[src/rtl/conf_reg_bank.sv]
// conf_reg_bank
//   Configuration target for the CONF bus. Accepted writes are buffered in a
//   small FIFO and drained, one per cycle, into a bank of NUM_REGS registers.
//   Out-of-range addresses are dropped at drain time and counted in a
//   saturating error counter. cfg_lock freezes draining while still letting
//   the FIFO fill.
//
//   Optional feature macro: CONF_READBACK_EN
//     When defined, adds a registered read port (rd_addr -> rd_data).
//
// Ports:
//   clk, rst        clock (posedge) and asynchronous active-high reset
//   c_addr, c_data  CONF write address / data
//   c_valid         write request
//   c_ready         target can accept (FIFO not full), combinational
//   cfg_lock        hold off draining while high
//   cfg_regs        flattened register bank, reg i at [i*C_DATA_WIDTH +: C_DATA_WIDTH]
//   cfg_update      one-cycle one-hot strobe for the register just written
//   fifo_level      current FIFO occupancy
//   err_cnt         saturating count of drained out-of-range writes
//   rd_addr/rd_data (CONF_READBACK_EN only) registered register readback
module conf_reg_bank #(
  parameter int C_ADDR_WIDTH = 8,
  parameter int C_DATA_WIDTH = 32,
  parameter int NUM_REGS     = 16,
  parameter int DEPTH        = 4,
  parameter int ERR_WIDTH    = 8,
  parameter logic [C_DATA_WIDTH-1:0] RESET_VAL = '0
) (
  input  logic                             clk,
  input  logic                             rst,
  input  logic [C_ADDR_WIDTH-1:0]          c_addr,
  input  logic [C_DATA_WIDTH-1:0]          c_data,
  input  logic                             c_valid,
  output logic                             c_ready,
  input  logic                             cfg_lock,
  output logic [NUM_REGS*C_DATA_WIDTH-1:0] cfg_regs,
  output logic [NUM_REGS-1:0]              cfg_update,
  output logic [$clog2(DEPTH+1)-1:0]       fifo_level,
  output logic [ERR_WIDTH-1:0]             err_cnt
`ifdef CONF_READBACK_EN
  ,
  input  logic [C_ADDR_WIDTH-1:0]          rd_addr,
  output logic [C_DATA_WIDTH-1:0]          rd_data
`endif
);

  localparam int PTR_W = $clog2(DEPTH);
  localparam int LVL_W = $clog2(DEPTH+1);
  localparam logic [LVL_W-1:0]        DEPTH_LVL    = LVL_W'(DEPTH);
  // One extra bit so NUM_REGS == 2**C_ADDR_WIDTH is representable.
  localparam logic [C_ADDR_WIDTH:0]   NUM_REGS_EXT = (C_ADDR_WIDTH+1)'(NUM_REGS);

  typedef enum logic [1:0] {
    IDLE   = 2'd0,
    DRAIN  = 2'd1,
    LOCKED = 2'd2
  } state_t;

  state_t state, state_next;

  logic [C_ADDR_WIDTH-1:0] fifo_addr [DEPTH];
  logic [C_DATA_WIDTH-1:0] fifo_data [DEPTH];
  logic [PTR_W-1:0]        wr_ptr, rd_ptr;
  logic [LVL_W-1:0]        count, count_next;

  logic                    push, pop;
  logic [C_ADDR_WIDTH-1:0] head_addr;
  logic [C_DATA_WIDTH-1:0] head_data;
  logic                    head_in_range;
  logic [NUM_REGS-1:0]     wr_hit;

  logic [C_DATA_WIDTH-1:0] regs [NUM_REGS];

  assign c_ready       = (count < DEPTH_LVL);
  assign fifo_level    = count;
  assign push          = c_valid && c_ready;
  // DRAIN is only ever entered with a non-empty FIFO, so the state alone
  // qualifies the pop.
  assign pop           = (state == DRAIN);
  assign head_addr     = fifo_addr[rd_ptr];
  assign head_data     = fifo_data[rd_ptr];
  assign head_in_range = ({1'b0, head_addr} < NUM_REGS_EXT);

  // Occupancy after this edge; push and pop together leave it unchanged.
  always_comb begin
    count_next = count;
    case ({push, pop})
      2'b10:   count_next = count + 1'b1;
      2'b01:   count_next = count - 1'b1;
      default: count_next = count;
    endcase
  end

  // Next state follows the post-edge occupancy and the current lock input,
  // so a write into an empty FIFO is drained on the very next edge.
  always_comb begin
    state_next = IDLE;
    if (cfg_lock)
      state_next = LOCKED;
    else if (count_next == '0)
      state_next = IDLE;
    else
      state_next = DRAIN;
  end

  // Decode of the register targeted by the entry popped this cycle.
  always_comb begin
    wr_hit = '0;
    for (int i = 0; i < NUM_REGS; i++) begin
      if (pop && head_in_range &&
          ({1'b0, head_addr} == (C_ADDR_WIDTH+1)'(i)))
        wr_hit[i] = 1'b1;
    end
  end

  // FIFO storage needs no reset: entries are only read while count > 0.
  always_ff @(posedge clk) begin
    if (push) begin
      fifo_addr[wr_ptr] <= c_addr;
      fifo_data[wr_ptr] <= c_data;
    end
  end

  // Pointers wrap naturally because DEPTH is a power of two.
  always_ff @(posedge clk or posedge rst) begin
    if (rst) begin
      wr_ptr <= '0;
      rd_ptr <= '0;
      count  <= '0;
      state  <= IDLE;
    end else begin
      if (push)
        wr_ptr <= wr_ptr + 1'b1;
      if (pop)
        rd_ptr <= rd_ptr + 1'b1;
      count <= count_next;
      state <= state_next;
    end
  end

  // Register bank and its update strobe change together on the pop edge.
  always_ff @(posedge clk or posedge rst) begin
    if (rst) begin
      for (int i = 0; i < NUM_REGS; i++)
        regs[i] <= RESET_VAL;
      cfg_update <= '0;
    end else begin
      for (int i = 0; i < NUM_REGS; i++) begin
        if (wr_hit[i])
          regs[i] <= head_data;
      end
      cfg_update <= wr_hit;
    end
  end

  // Out-of-range drains bump the error count, which sticks at all-ones.
  always_ff @(posedge clk or posedge rst) begin
    if (rst) begin
      err_cnt <= '0;
    end else if (pop && !head_in_range && (err_cnt != '1)) begin
      err_cnt <= err_cnt + 1'b1;
    end
  end

  for (genvar g = 0; g < NUM_REGS; g++) begin : g_flat
    assign cfg_regs[g*C_DATA_WIDTH +: C_DATA_WIDTH] = regs[g];
  end

`ifdef CONF_READBACK_EN
  logic [C_DATA_WIDTH-1:0] rd_mux;

  // Out-of-range read addresses return zero.
  always_comb begin
    rd_mux = '0;
    for (int i = 0; i < NUM_REGS; i++) begin
      if ({1'b0, rd_addr} == (C_ADDR_WIDTH+1)'(i))
        rd_mux = regs[i];
    end
  end

  // Sampling regs before the non-blocking update gives read-before-write
  // when a drain hits the same register on this edge.
  always_ff @(posedge clk or posedge rst) begin
    if (rst)
      rd_data <= '0;
    else
      rd_data <= rd_mux;
  end
`endif

endmodule

[config.mk]
export PLATFORM = asap7
export DESIGN_NAME = conf_reg_bank
export DESIGN_NICKNAME = d
export VERILOG_FILES = /design/src/rtl/conf_reg_bank.sv
export SDC_FILE = /design/constraint.sdc
export NUM_CORES = 1
export LEC_CHECK = 0
export BUFFER_PORTS_ARGS = -buffer_cell BUFx2_ASAP7_75t_R
export CELL_PAD_IN_SITES_DETAIL_PLACEMENT = 0
export CELL_PAD_IN_SITES_GLOBAL_PLACEMENT = 1
export CORE_ASPECT_RATIO = 0.5
export CORE_MARGIN = 3
export CORE_UTILIZATION = 25
export CORNER = BC
export DETAILED_ROUTE_END_ITERATION = 7
export PLACE_DENSITY = 0.59
export REMOVE_ABC_BUFFERS = 1
export SETUP_SLACK_MARGIN = 20.0
export SLEW_MARGIN = 20
export SYNTH_ARGS = -nofsm -noshare
export SYNTH_HDL_FRONTEND = slang
export SYNTH_SLANG_ARGS = --single-unit
export TNS_END_PERCENT = 30
[constraint.sdc]
# times in ps, capacitances in fF
create_clock -name clk -period 1386 [get_ports clk]
set_clock_uncertainty 20 [all_clocks]
set_input_delay 0 -clock clk [delete_from_list [all_inputs] [get_ports clk]]
set_output_delay 0 -clock clk [all_outputs]
set_load 2 [all_outputs]
==> results of run 1 <==
kinds of logic (layout without fill, tap and decap cells):
group	Yosys count	in the layout	synth area share (%)
buffers and inverters	910	1652	10.6
AOI/OAI and AO/OA	875	875	19.3
and+or+nand+nor	785	785	16.5
DFF	705	705	53.2
xor gates and xnor gates	9	9	0.303
adders and majority gates	1	1	0.0429
other	1	545	0.00919
flip-flops by register name, summed over array words and instances, names as in the netlist:
signal / count
cfg_update: 16
err_cnt: 8
fifo_level: 3
wr_ptr: 2
state: 2
fifo_data: 128
fifo_addr: 32
rd_ptr: 2
cfg_regs: 512
metrics by stage:
step	hold slack (ps)	total power [mW]	worst slack (ps)	util [%]
floorplan	-30.0	2.93	316	-
global placement	-16.9	3.69	806	28.2
detailed placement	-16.7	3.69	808	28.2
CTS	2.41	4.46	802	30.8
global route	3.06	4.53	725	30.9
finish	4.66	4.40	734	30.9
layer usage:
metal  global-route usage [%]  routed length (um)  up-vias
M3                       19.6                9880     2318
M7                          0                   0        -
M4                      0.987                 845      771
M6                          0                   0        0
M1                          -                   -    13100
M2                       14.7                5570    22100
M5                       3.88                1550        8
worst max path at each step:
stage | start | endpoint | slack [ps] | cells past startpoint
detailed placement | rd_ptr[1] | cfg_regs[73] | 808 | 8
global placement | rd_ptr[1] | cfg_regs[151] | 806 | 8
finish | rd_ptr[1] | cfg_regs[23] | 734 | 8
CTS | rd_ptr[1] | cfg_regs[85] | 802 | 8
global route | rd_ptr[1] | cfg_regs[23] | 725 | 8
floorplan | rst | cfg_regs[0] | 316 | 1
what timing repair did:
item / 4_1_cts / 5_1_grt
hold endpoints to repair: 351 / 15
hold buffers: 385 / 1
setup endpoints to repair: 0 / 0
layout make-up:
| class | instances | area (um^2) | area share, % |
|---|---|---|---|
| inverters | 582 | 25.5 | 4.40 |
| tie cells | 545 | 23.8 | 4.11 |
| repair buffers | 1001 | 75.3 | 13.0 |
| clock buffers | 51 | 18.8 | 3.23 |
| clock inverters | 18 | 1.74 | 0.299 |
| well taps | 341 | 9.94 | 1.71 |
| multi-input cells | 1670 | 172 | 29.7 |
| flip-flops and latches | 705 | 253 | 43.6 |
where the power goes:
group	switching [mW]	internal, mW	total, mW
clock	0.293	0.413	0.705
combinational	1.49	0.857	2.35
sequential	0.159	1.19	1.34
total	1.94	2.46	4.40
cells in the mapped netlist (9+ instances only):
master	count	area share (%)
INVx1	580	5.3
OA21x2	562	12
DFFASRHQNx1	545	43
OR4x1	322	6.9
BUFx2	257	3.9
DFFHQNx1	160	9.8
AO21x1	147	2.7
OR5x1	131	3.2
NAND2x1	120	2.2
NOR2x1	81	1.5
BUFx3	67	1.2
AOI21x1	65	1.6
AND4x1	44	0.94
OA211x2	36	0.88
OAI21x1	35	0.86
OR2x2	32	0.59
AND2x2	22	0.40
AND3x1	16	0.29
AO211x2	13	0.64
AOI211x1	10	0.37
XNOR2x2	9	0.30
worst reg2reg max path, stage by stage (launching register included):
cell	delay [ps]
DFFASRHQNx1	43
BUFx6f	34
INVx2	122
AOI211x1	50
OR5x2	77
BUFx3	52
BUFx3	133
OR4x1	98
OA21x2	14
==> results.yml, run 1 <==
floorplan:
  coreArea_um2: 1880
  dieArea_um2: 2490
  start_util_pct: 25.3
  io_pins: 584
  die_x_um: 67.7
  die_h_um: 36.9
  row_count: 113
synthesis:
  async_reset_ff_share_pct: 77.3
  synthFlopType: "DFFASRHQNx1"
  netlist_area_um2: 476
  synth_cell_types: 38
  syn_area_per_cell_um2: 0.145
  yosysWarnings: 1
  ys_seq_elements: 705
  yosysSeqAreaShare_pct: 53.2
  synthCells: 3286
routing:
  wire_per_inst_um: 3.63
  ant_nets: 0
  drtPass1Iterations: 5
  routed_via_density: 7.78
  vias: 38200
  wirelength_mm: 17.8
  drc: 0
  drt_iter0_drc: 661
flow_run:
  drv_cap: 0
layout:
  final_cell_area_um2: 581
  n_antenna_cell: 0
  fill_cells: 8705
  fin_nets: 4588
  final_cell_mix: "BUFx2, INVx1, OA21x2"
  final_common_cell: "BUFx2"
  drive_gt1_share_pct: 38.5
  layout.cells.non_filler: 4913
  area_growth_pct: 22.0
worst_setup_path:
  r2r_setup_slack_ps: 734
  cp_max_fo: 86
  cpLargestDelayFamily: "buffers and inverters"
  crit_top_cell: "BUFx3"
  cp_slowest_cell: "INVx2"
  endpoint_kind: "register"
  timing.rr.start: "rd_ptr[1]"
  worstSetupPathType: "register to register"
  worst-path-buf-inv: 4
  start_kind: "register"
  crit_arrival_ps: 692
  critPathMaxStageDelay_ps: 88
  r2r_cells: 8
  cp_cell_sequence: "BUFx6f > INVx2 > AOI211x1 > OR5x2 > BUFx3 > BUFx3 > OR4x1 > OA21x2"
  critPathRequiredTime_ps: 1426
  r2r_end: "cfg_regs[23]"
global_route:
  grt_max_degree: 154
  grt-ovfl-total: 0
  track_usage_pct: 8.15
  first_global_vias: 33400
  grt_pass1_wl_mm: 24.2
sta:
  max_freq_ghz: 1.53
  post-route-period-util_pct: 47.0
  slew_headroom_pct: 14.1
  worstMarginPinSlew_ps: 275
  finalSetupViolations: 0
  hold_viol: 0
  drv_slew: 0
  tns_ps: 0
  rsz0062_at_grt: "no"
  period_minus_slack_ps: 652
placed_design:
  routabilityCongestion: 0.577
  dp_hpwl_mm: 11.9
  place_inst: 4452
  port_buffers: 583
  placed_area_um2: 530
clocking:
  path_clk_slew_ps: 14
  post-cts-setup-buffers: 0
  numCtsBuffers: 38
  cts_resized: 0
  htreeDepth: 2
  clockBufferDepth: 3
  cts_tree: "built"
  cts_root_buf: "BUFx16f"
  clock-sinks: 705
  clk_latency_ps: 71
power_and_ir_drop:
  p_leak_nw: 285
  power.density_nw_per_um2: 7580
  vdd_drop_max_mv: 3.54
status:
  outcome: "finished, final reports clean"
min_path:
  hold_path_class: "input port to asynchronous set/reset pin"
Note: power is estimated with default switching activity, not from simulation.
==> run 2: changes to the inputs <==
ABC_AREA = 1   (was default)
PLACE_DENSITY = 0.6   (was 0.59)
clock period = 580 ps   (was 1386 ps; I/O delays follow)
==> run 2 against run 1 <==
Compared with the run above:
- sequential share of layout area fell by 5.6 points
- combinational power rose to 2.7 times the previous value
- core utilization fell by 0.40 points
- register-to-register slack got worse by 600 ps
- fmax rose by 45%
- setup slack got worse by 600 ps
- final cell count rose by 12%
- via count rose by 3.5%
==> results.yml, run 2 <==
routing:
  wirelength_mm: 17.7
  ant_nets: 0
  dr_wl_m3_mm: 9.97
  drt_iter0_drc: 596
  wire_per_inst_um: 3.23
  drc: 0
  drtPass1Iterations: 3
  drt-m2-wl_mm: 5.60
  wl_m4_um: 807
  routed_via_density: 7.21
  vias: 39600
synthesis:
  synth_cell_types: 29
  yosys-top-cells-count: "NAND2x1, INVx1, DFFASRHQNx1, OAI21x1, NAND3x1"
  netlist_area_um2: 552
  synthCells: 3730
  synth_top_area_cell: "DFFASRHQNx1"
  synth_top_area_share_pct: 37.4
  yosysWarnings: 1
  synth_area_leaders: "DFFASRHQNx1, NAND3x1, OAI21x1, NAND2x1, DFFHQNx1"
  synthFlopType: "DFFASRHQNx1"
  yosysSeqAreaShare_pct: 45.8
  ys_seq_elements: 705
  syn_area_per_cell_um2: 0.148
  async_reset_ff_share_pct: 77.3
  synth_most_common_cell: "NAND2x1"
worst_setup_path:
  critPathRequiredTime_ps: 620
  worstSetupPathType: "register to register"
  start_kind: "register"
  r2r_end: "cfg_regs[496]"
  r2r_setup_slack_ps: 129
  timing.rr.start: "rd_ptr[1]"
  endpoint_kind: "register"
  crit_arrival_ps: 491
  cp_max_fo: 42
  r2r_cells: 9
sta:
  max_freq_ghz: 2.22
  post-route-period-util_pct: 77.7
  worstMarginPinSlew_ps: 273
  slew_headroom_pct: 14.7
  hold_viol: 0
  period_minus_slack_ps: 451
  rsz0062_at_grt: "no"
  finalSetupViolations: 0
  drv_slew: 0
layout:
  fill_cells: 9948
  n_antenna_cell: 0
  final_cell_area_um2: 667
  largest_reg_flops: 512
  seq_area_um2: 253
  drive_gt1_share_pct: 25.7
  fin_nets: 5132
  final_cell_mix: "BUFx2, NAND2x1, INVx1"
  final_common_cell: "BUFx2"
  multiInputGateArea_um2: 247
  area_growth_pct: 20.6
  layout.cells.non_filler: 5485
placed_design:
  port_buffers: 583
  routabilityCongestion: 0.553
  place_inst: 5022
  dp_hpwl_mm: 12.4
  placed_area_um2: 614
clocking:
  cts_tree: "built"
  clk_latency_ps: 70
  cts_root_buf: "BUFx16f"
  clockBufferDepth: 3
  htreeDepth: 2
  post-cts-setup-buffers: 0
  path_clk_slew_ps: 15
  clock-sinks: 705
  cts_resized: 0
  cts-hold-fix-buffers: 383
  numCtsBuffers: 39
global_route:
  track_usage_pct: 7.16
  grt-ovfl-total: 0
  grt_pass1_wl_mm: 24.7
  first_global_vias: 35400
  grt_max_degree: 77
floorplan:
  row_count: 122
  die_h_um: 39.2
  coreArea_um2: 2190
  start_util_pct: 25.3
  io_pins: 584
  die_x_um: 72.5
  dieArea_um2: 2840
min_path:
  hold_path_class: "input port to asynchronous set/reset pin"
power_and_ir_drop:
  vdd_drop_max_mv: 10.5
  power.density_nw_per_um2: 16500
  p_leak_nw: 342
  power.total_mw: 11.0
flow_run:
  drv_cap: 0
status:
  outcome: "finished, final reports clean"
## run 2: changes by cell type after synthesis, moves of 32 or more
cell / change
OR4x1: -322
AOI21x1: -57
OAI21x1: +492
BUFx6f: +39
OA21x2: -481
AND4x1: -44
OA211x2: -36
OR5x1: -131
NAND3x1: +512
AO21x1: +63
NOR2x1: +42
NAND2x1: +495
OR2x2: -32
BUFx2: -94
## run 2: worst max-delay path by stage
stage	start	end	slack (ps)	cells past startpoint
detailed placement	rd_ptr[1]	cfg_regs[115]	136	9
global placement	rd_ptr[1]	cfg_regs[507]	140	8
CTS	rd_ptr[1]	cfg_regs[108]	131	9
finish	rd_ptr[1]	cfg_regs[496]	129	9
global route	rd_ptr[1]	cfg_regs[243]	110	9
floorplan	rd_ptr[0]	cfg_regs[10]	-1339	8
## run 2: power by group
group / internal, mW / total, mW / switching, mW
logic: 1.84 / 6.45 / 4.61
registers: 2.53 / 2.82 / 0.292
clock network: 1.06 / 1.76 / 0.702
## run 2: cell type report
cell class | instances | area share, %
clock inverters | 12 | 0.182
flip-flops and latches | 705 | 38.0
inverters | 564 | 3.74
tie cells | 545 | 3.58
repair buffers | 1087 | 12.8
clock buffers | 59 | 3.06
multi-input cells | 2145 | 37.0
well taps | 368 | 1.61
## run 2: per-stage QoR
stage | TNS, ps | utilization [%] | setup slack (ps) | hold WS [ps]
finish | 0 | 30.5 | 129 | 9.71
global route | 0 | 30.5 | 110 | 2.82
floorplan | -768730 | - | -1339 | -30.0
global placement | 0 | 28.1 | 140 | -14.5
CTS | 0 | 30.3 | 131 | 2.23
detailed placement | 0 | 28.1 | 136 | -14.5
## run 2: cell families after synthesis
group	share of synthesized area, %
DFF	45.8
xor gates and xnor gates	0.377
adders and majority gates	0.0369
AOI/OAI and AO/OA	16.1
other	0.00792
and+or+nand+nor	28.0
buffers and inverters	9.63
## run 2: per-layer routing
layer	share of wire, %	vias to the layer above	global-route usage [%]
M1	-	13900	-
M2	32	23100	13.1
M3	56	1916	17.3
M4	4.6	731	1.03
M5	7.6	4	2.91
M6	0	0	0
M7	0	-	0
## run 2: worst max-delay path, cell delays in order (launching register included)
cell and delay (ps):
DFFASRHQNx1 83, BUFx3 40, OAI21x1 12, AOI21x1 15, NOR2x1 23, AND2x4 49, BUFx6f 35, BUFx16f 32
NAND3x1 40, NAND2x1 9
==> run 3: changes to the inputs <==
PLACE_DENSITY = 0.58   (was 0.6)
clock period = 460 ps   (was 580 ps; I/O delays follow)
==> run 3 against run 2 <==
Compared with the run above:
- core utilization hardly changed
- combinational power is 26% higher
- clock power is 21% higher
- non-clock buffer count is 28 higher
- fmax is 11% higher
- critical path depth stayed put
- register-to-register slack worse by 77 ps
- clock-buffer cell count is 9 lower
==> results.yml, run 3 (synthesis gave the netlist of run 2 again) <==
power_and_ir_drop:
  p_sw_mw: 7.12
  pwr-share-comb_pct: 58.8
  netSwitchingFraction_pct: 51.6
  p_leak_nw: 343
  power.density_nw_per_um2: 20700
  power.share.clock_pct: 15.5
  internal_power_mw: 6.68
  seq_power_share_pct: 25.7
  vdd_drop_max_mv: 12.4
clocking:
  clk_latency_ps: 74
  htreeDepth: 2
  cts_root_buf: "BUFx16f"
  clockBufferDepth: 3
  cts_resized: 0
  numCtsBuffers: 39
  path_clk_slew_ps: 17
  clock-sinks: 705
  cts_tree: "built"
placed_design:
  placed_area_um2: 618
  port_buffers: 583
  routabilityCongestion: 0.558
  place_inst: 5059
  dp_hpwl_mm: 12.8
  pre_cts_ws_ps: 70.2
sta:
  finalSetupViolations: 0
  post-route-period-util_pct: 88.5
  slew_headroom_pct: 14.5
  drv_slew: 0
  period_minus_slack_ps: 407
  setup_ws_ps: 52.9
  rsz0062_at_grt: "no"
  hold_viol: 0
  max_freq_ghz: 2.46
  worstMarginPinSlew_ps: 274
  holdWs_ps: 11.8
routing:
  drtPass1Iterations: 5
  dr_wl_m3_mm: 10.2
  ant_nets: 0
  drt_iter0_drc: 668
  routed_via_density: 7.21
  vias: 39700
  wl_m4_um: 788
  drt-m2-wl_mm: 5.93
  wirelength_mm: 18.2
  wire_per_inst_um: 3.30
  drc: 0
min_path:
  hold_path_depth: 9
  hold-path-endpoint: "fifo_data[0][7]"
  hold_path_class: "input port to register"
  worstHoldStart: "c_data[7]"
layout:
  final_common_cell: "BUFx2"
  fin_nets: 5160
  layout.cells.non_filler: 5514
  final_cell_mix: "BUFx2, NAND2x1, INVx1"
  drive_gt1_share_pct: 26.1
  n_antenna_cell: 0
  largest_reg_flops: 512
  final_cell_area_um2: 667
  fill_cells: 10100
  area_growth_pct: 20.7
worst_setup_path:
  cp_max_fo: 39
  critPathRequiredTime_ps: 504
  cp_slowest_cell: "NAND3x1"
  start_kind: "register"
  critPathMaxStageDelay_ps: 48
  r2r_setup_slack_ps: 53
  worstSetupPathType: "register to register"
  crit_arrival_ps: 451
  r2r_end: "cfg_regs[45]"
  timing.rr.start: "rd_ptr[0]"
  endpoint_kind: "register"
  r2r_cells: 9
  cp_cell_sequence: "BUFx3 > OAI21x1 > AOI21x1 > NOR2x1 > INVx1 > NOR2x2 > BUFx6f > NAND3x1 > NAND2x1"
global_route:
  grt_max_degree: 82
  grt-ovfl-total: 0
  first_global_vias: 35800
  grt_pass1_wl_mm: 25.4
  track_usage_pct: 7.38
floorplan:
  io_pins: 584
  die_x_um: 72.5
  dieArea_um2: 2840
  die_h_um: 39.2
  start_util_pct: 25.3
  coreArea_um2: 2190
  row_count: 122
flow_run:
  drv_cap: 0
status:
  outcome: "finished, final reports clean"
## run 3: layer usage
metal / track usage [%] / share of wire (%) / up-vias
M2: 13.7 / 33 / 23300
M7: 0 / 0 / -
M4: 1.12 / 4.3 / 723
M6: 0 / 0 / 0
M1: - / - / 13900
M3: 17.8 / 56 / 1787
M5: 2.68 / 6.8 / 4
## run 3: worst max path at each step
stage / startpoint / depth (start not counted) / to
after CTS: rd_ptr[0] / 10 / cfg_regs[298]
after detailed placement: rd_ptr[0] / 10 / cfg_regs[295]
after global placement: rd_ptr[0] / 10 / cfg_regs[317]
after global routing: rd_ptr[0] / 10 / cfg_regs[317]
after floorplan: rd_ptr[0] / 8 / cfg_regs[10]
final: rd_ptr[0] / 9 / cfg_regs[45]
## run 3: layout make-up
type / instances / area (um^2) / share of cell area, %
clock inverter: 22 / 2.49 / 0.374
clock buffer: 50 / 18.2 / 2.73
inverter: 564 / 24.9 / 3.73
tie: 545 / 23.8 / 3.57
timing repair buffer: 1115 / 86.7 / 13.0
multi-input combinational: 2145 / 247 / 37.0
sequential: 705 / 253 / 38.0
tap: 368 / 10.7 / 1.61
## run 3: critical path: cells and delay by family, from the launching register on
kind / cells / cell delay (ps)
simple gates: 4 / 120
buf+inv: 3 / 90
flops: 1 / 46
compound gates: 2 / 34
## run 3: through the flow
stage,power [mW],TNS [ps],utilization [%]
after floorplan,8.65,-897946,-
after global placement,11.5,0,28.3
after detailed placement,11.6,0,28.3
after CTS,13.9,0,30.5
after global routing,14.3,0,30.5
final,13.8,0,30.5
## run 3: what timing repair did
action                                 CTS  global route
setup buffers                            0             0
hold buffers                           383             0
endpoints found under the hold margin  372             0
setup endpoints to repair                0             0
## run 3: power groups by stage
stage                     combinational (mW)  sequential, mW  clock [mW]
after global placement                  7.93            3.61           0
after detailed placement                7.96            3.61           0
after global routing                    8.45            3.59        2.22
after floorplan                         4.88            3.77           0
final                                   8.11            3.55        2.13
after CTS                               8.21            3.56        2.15
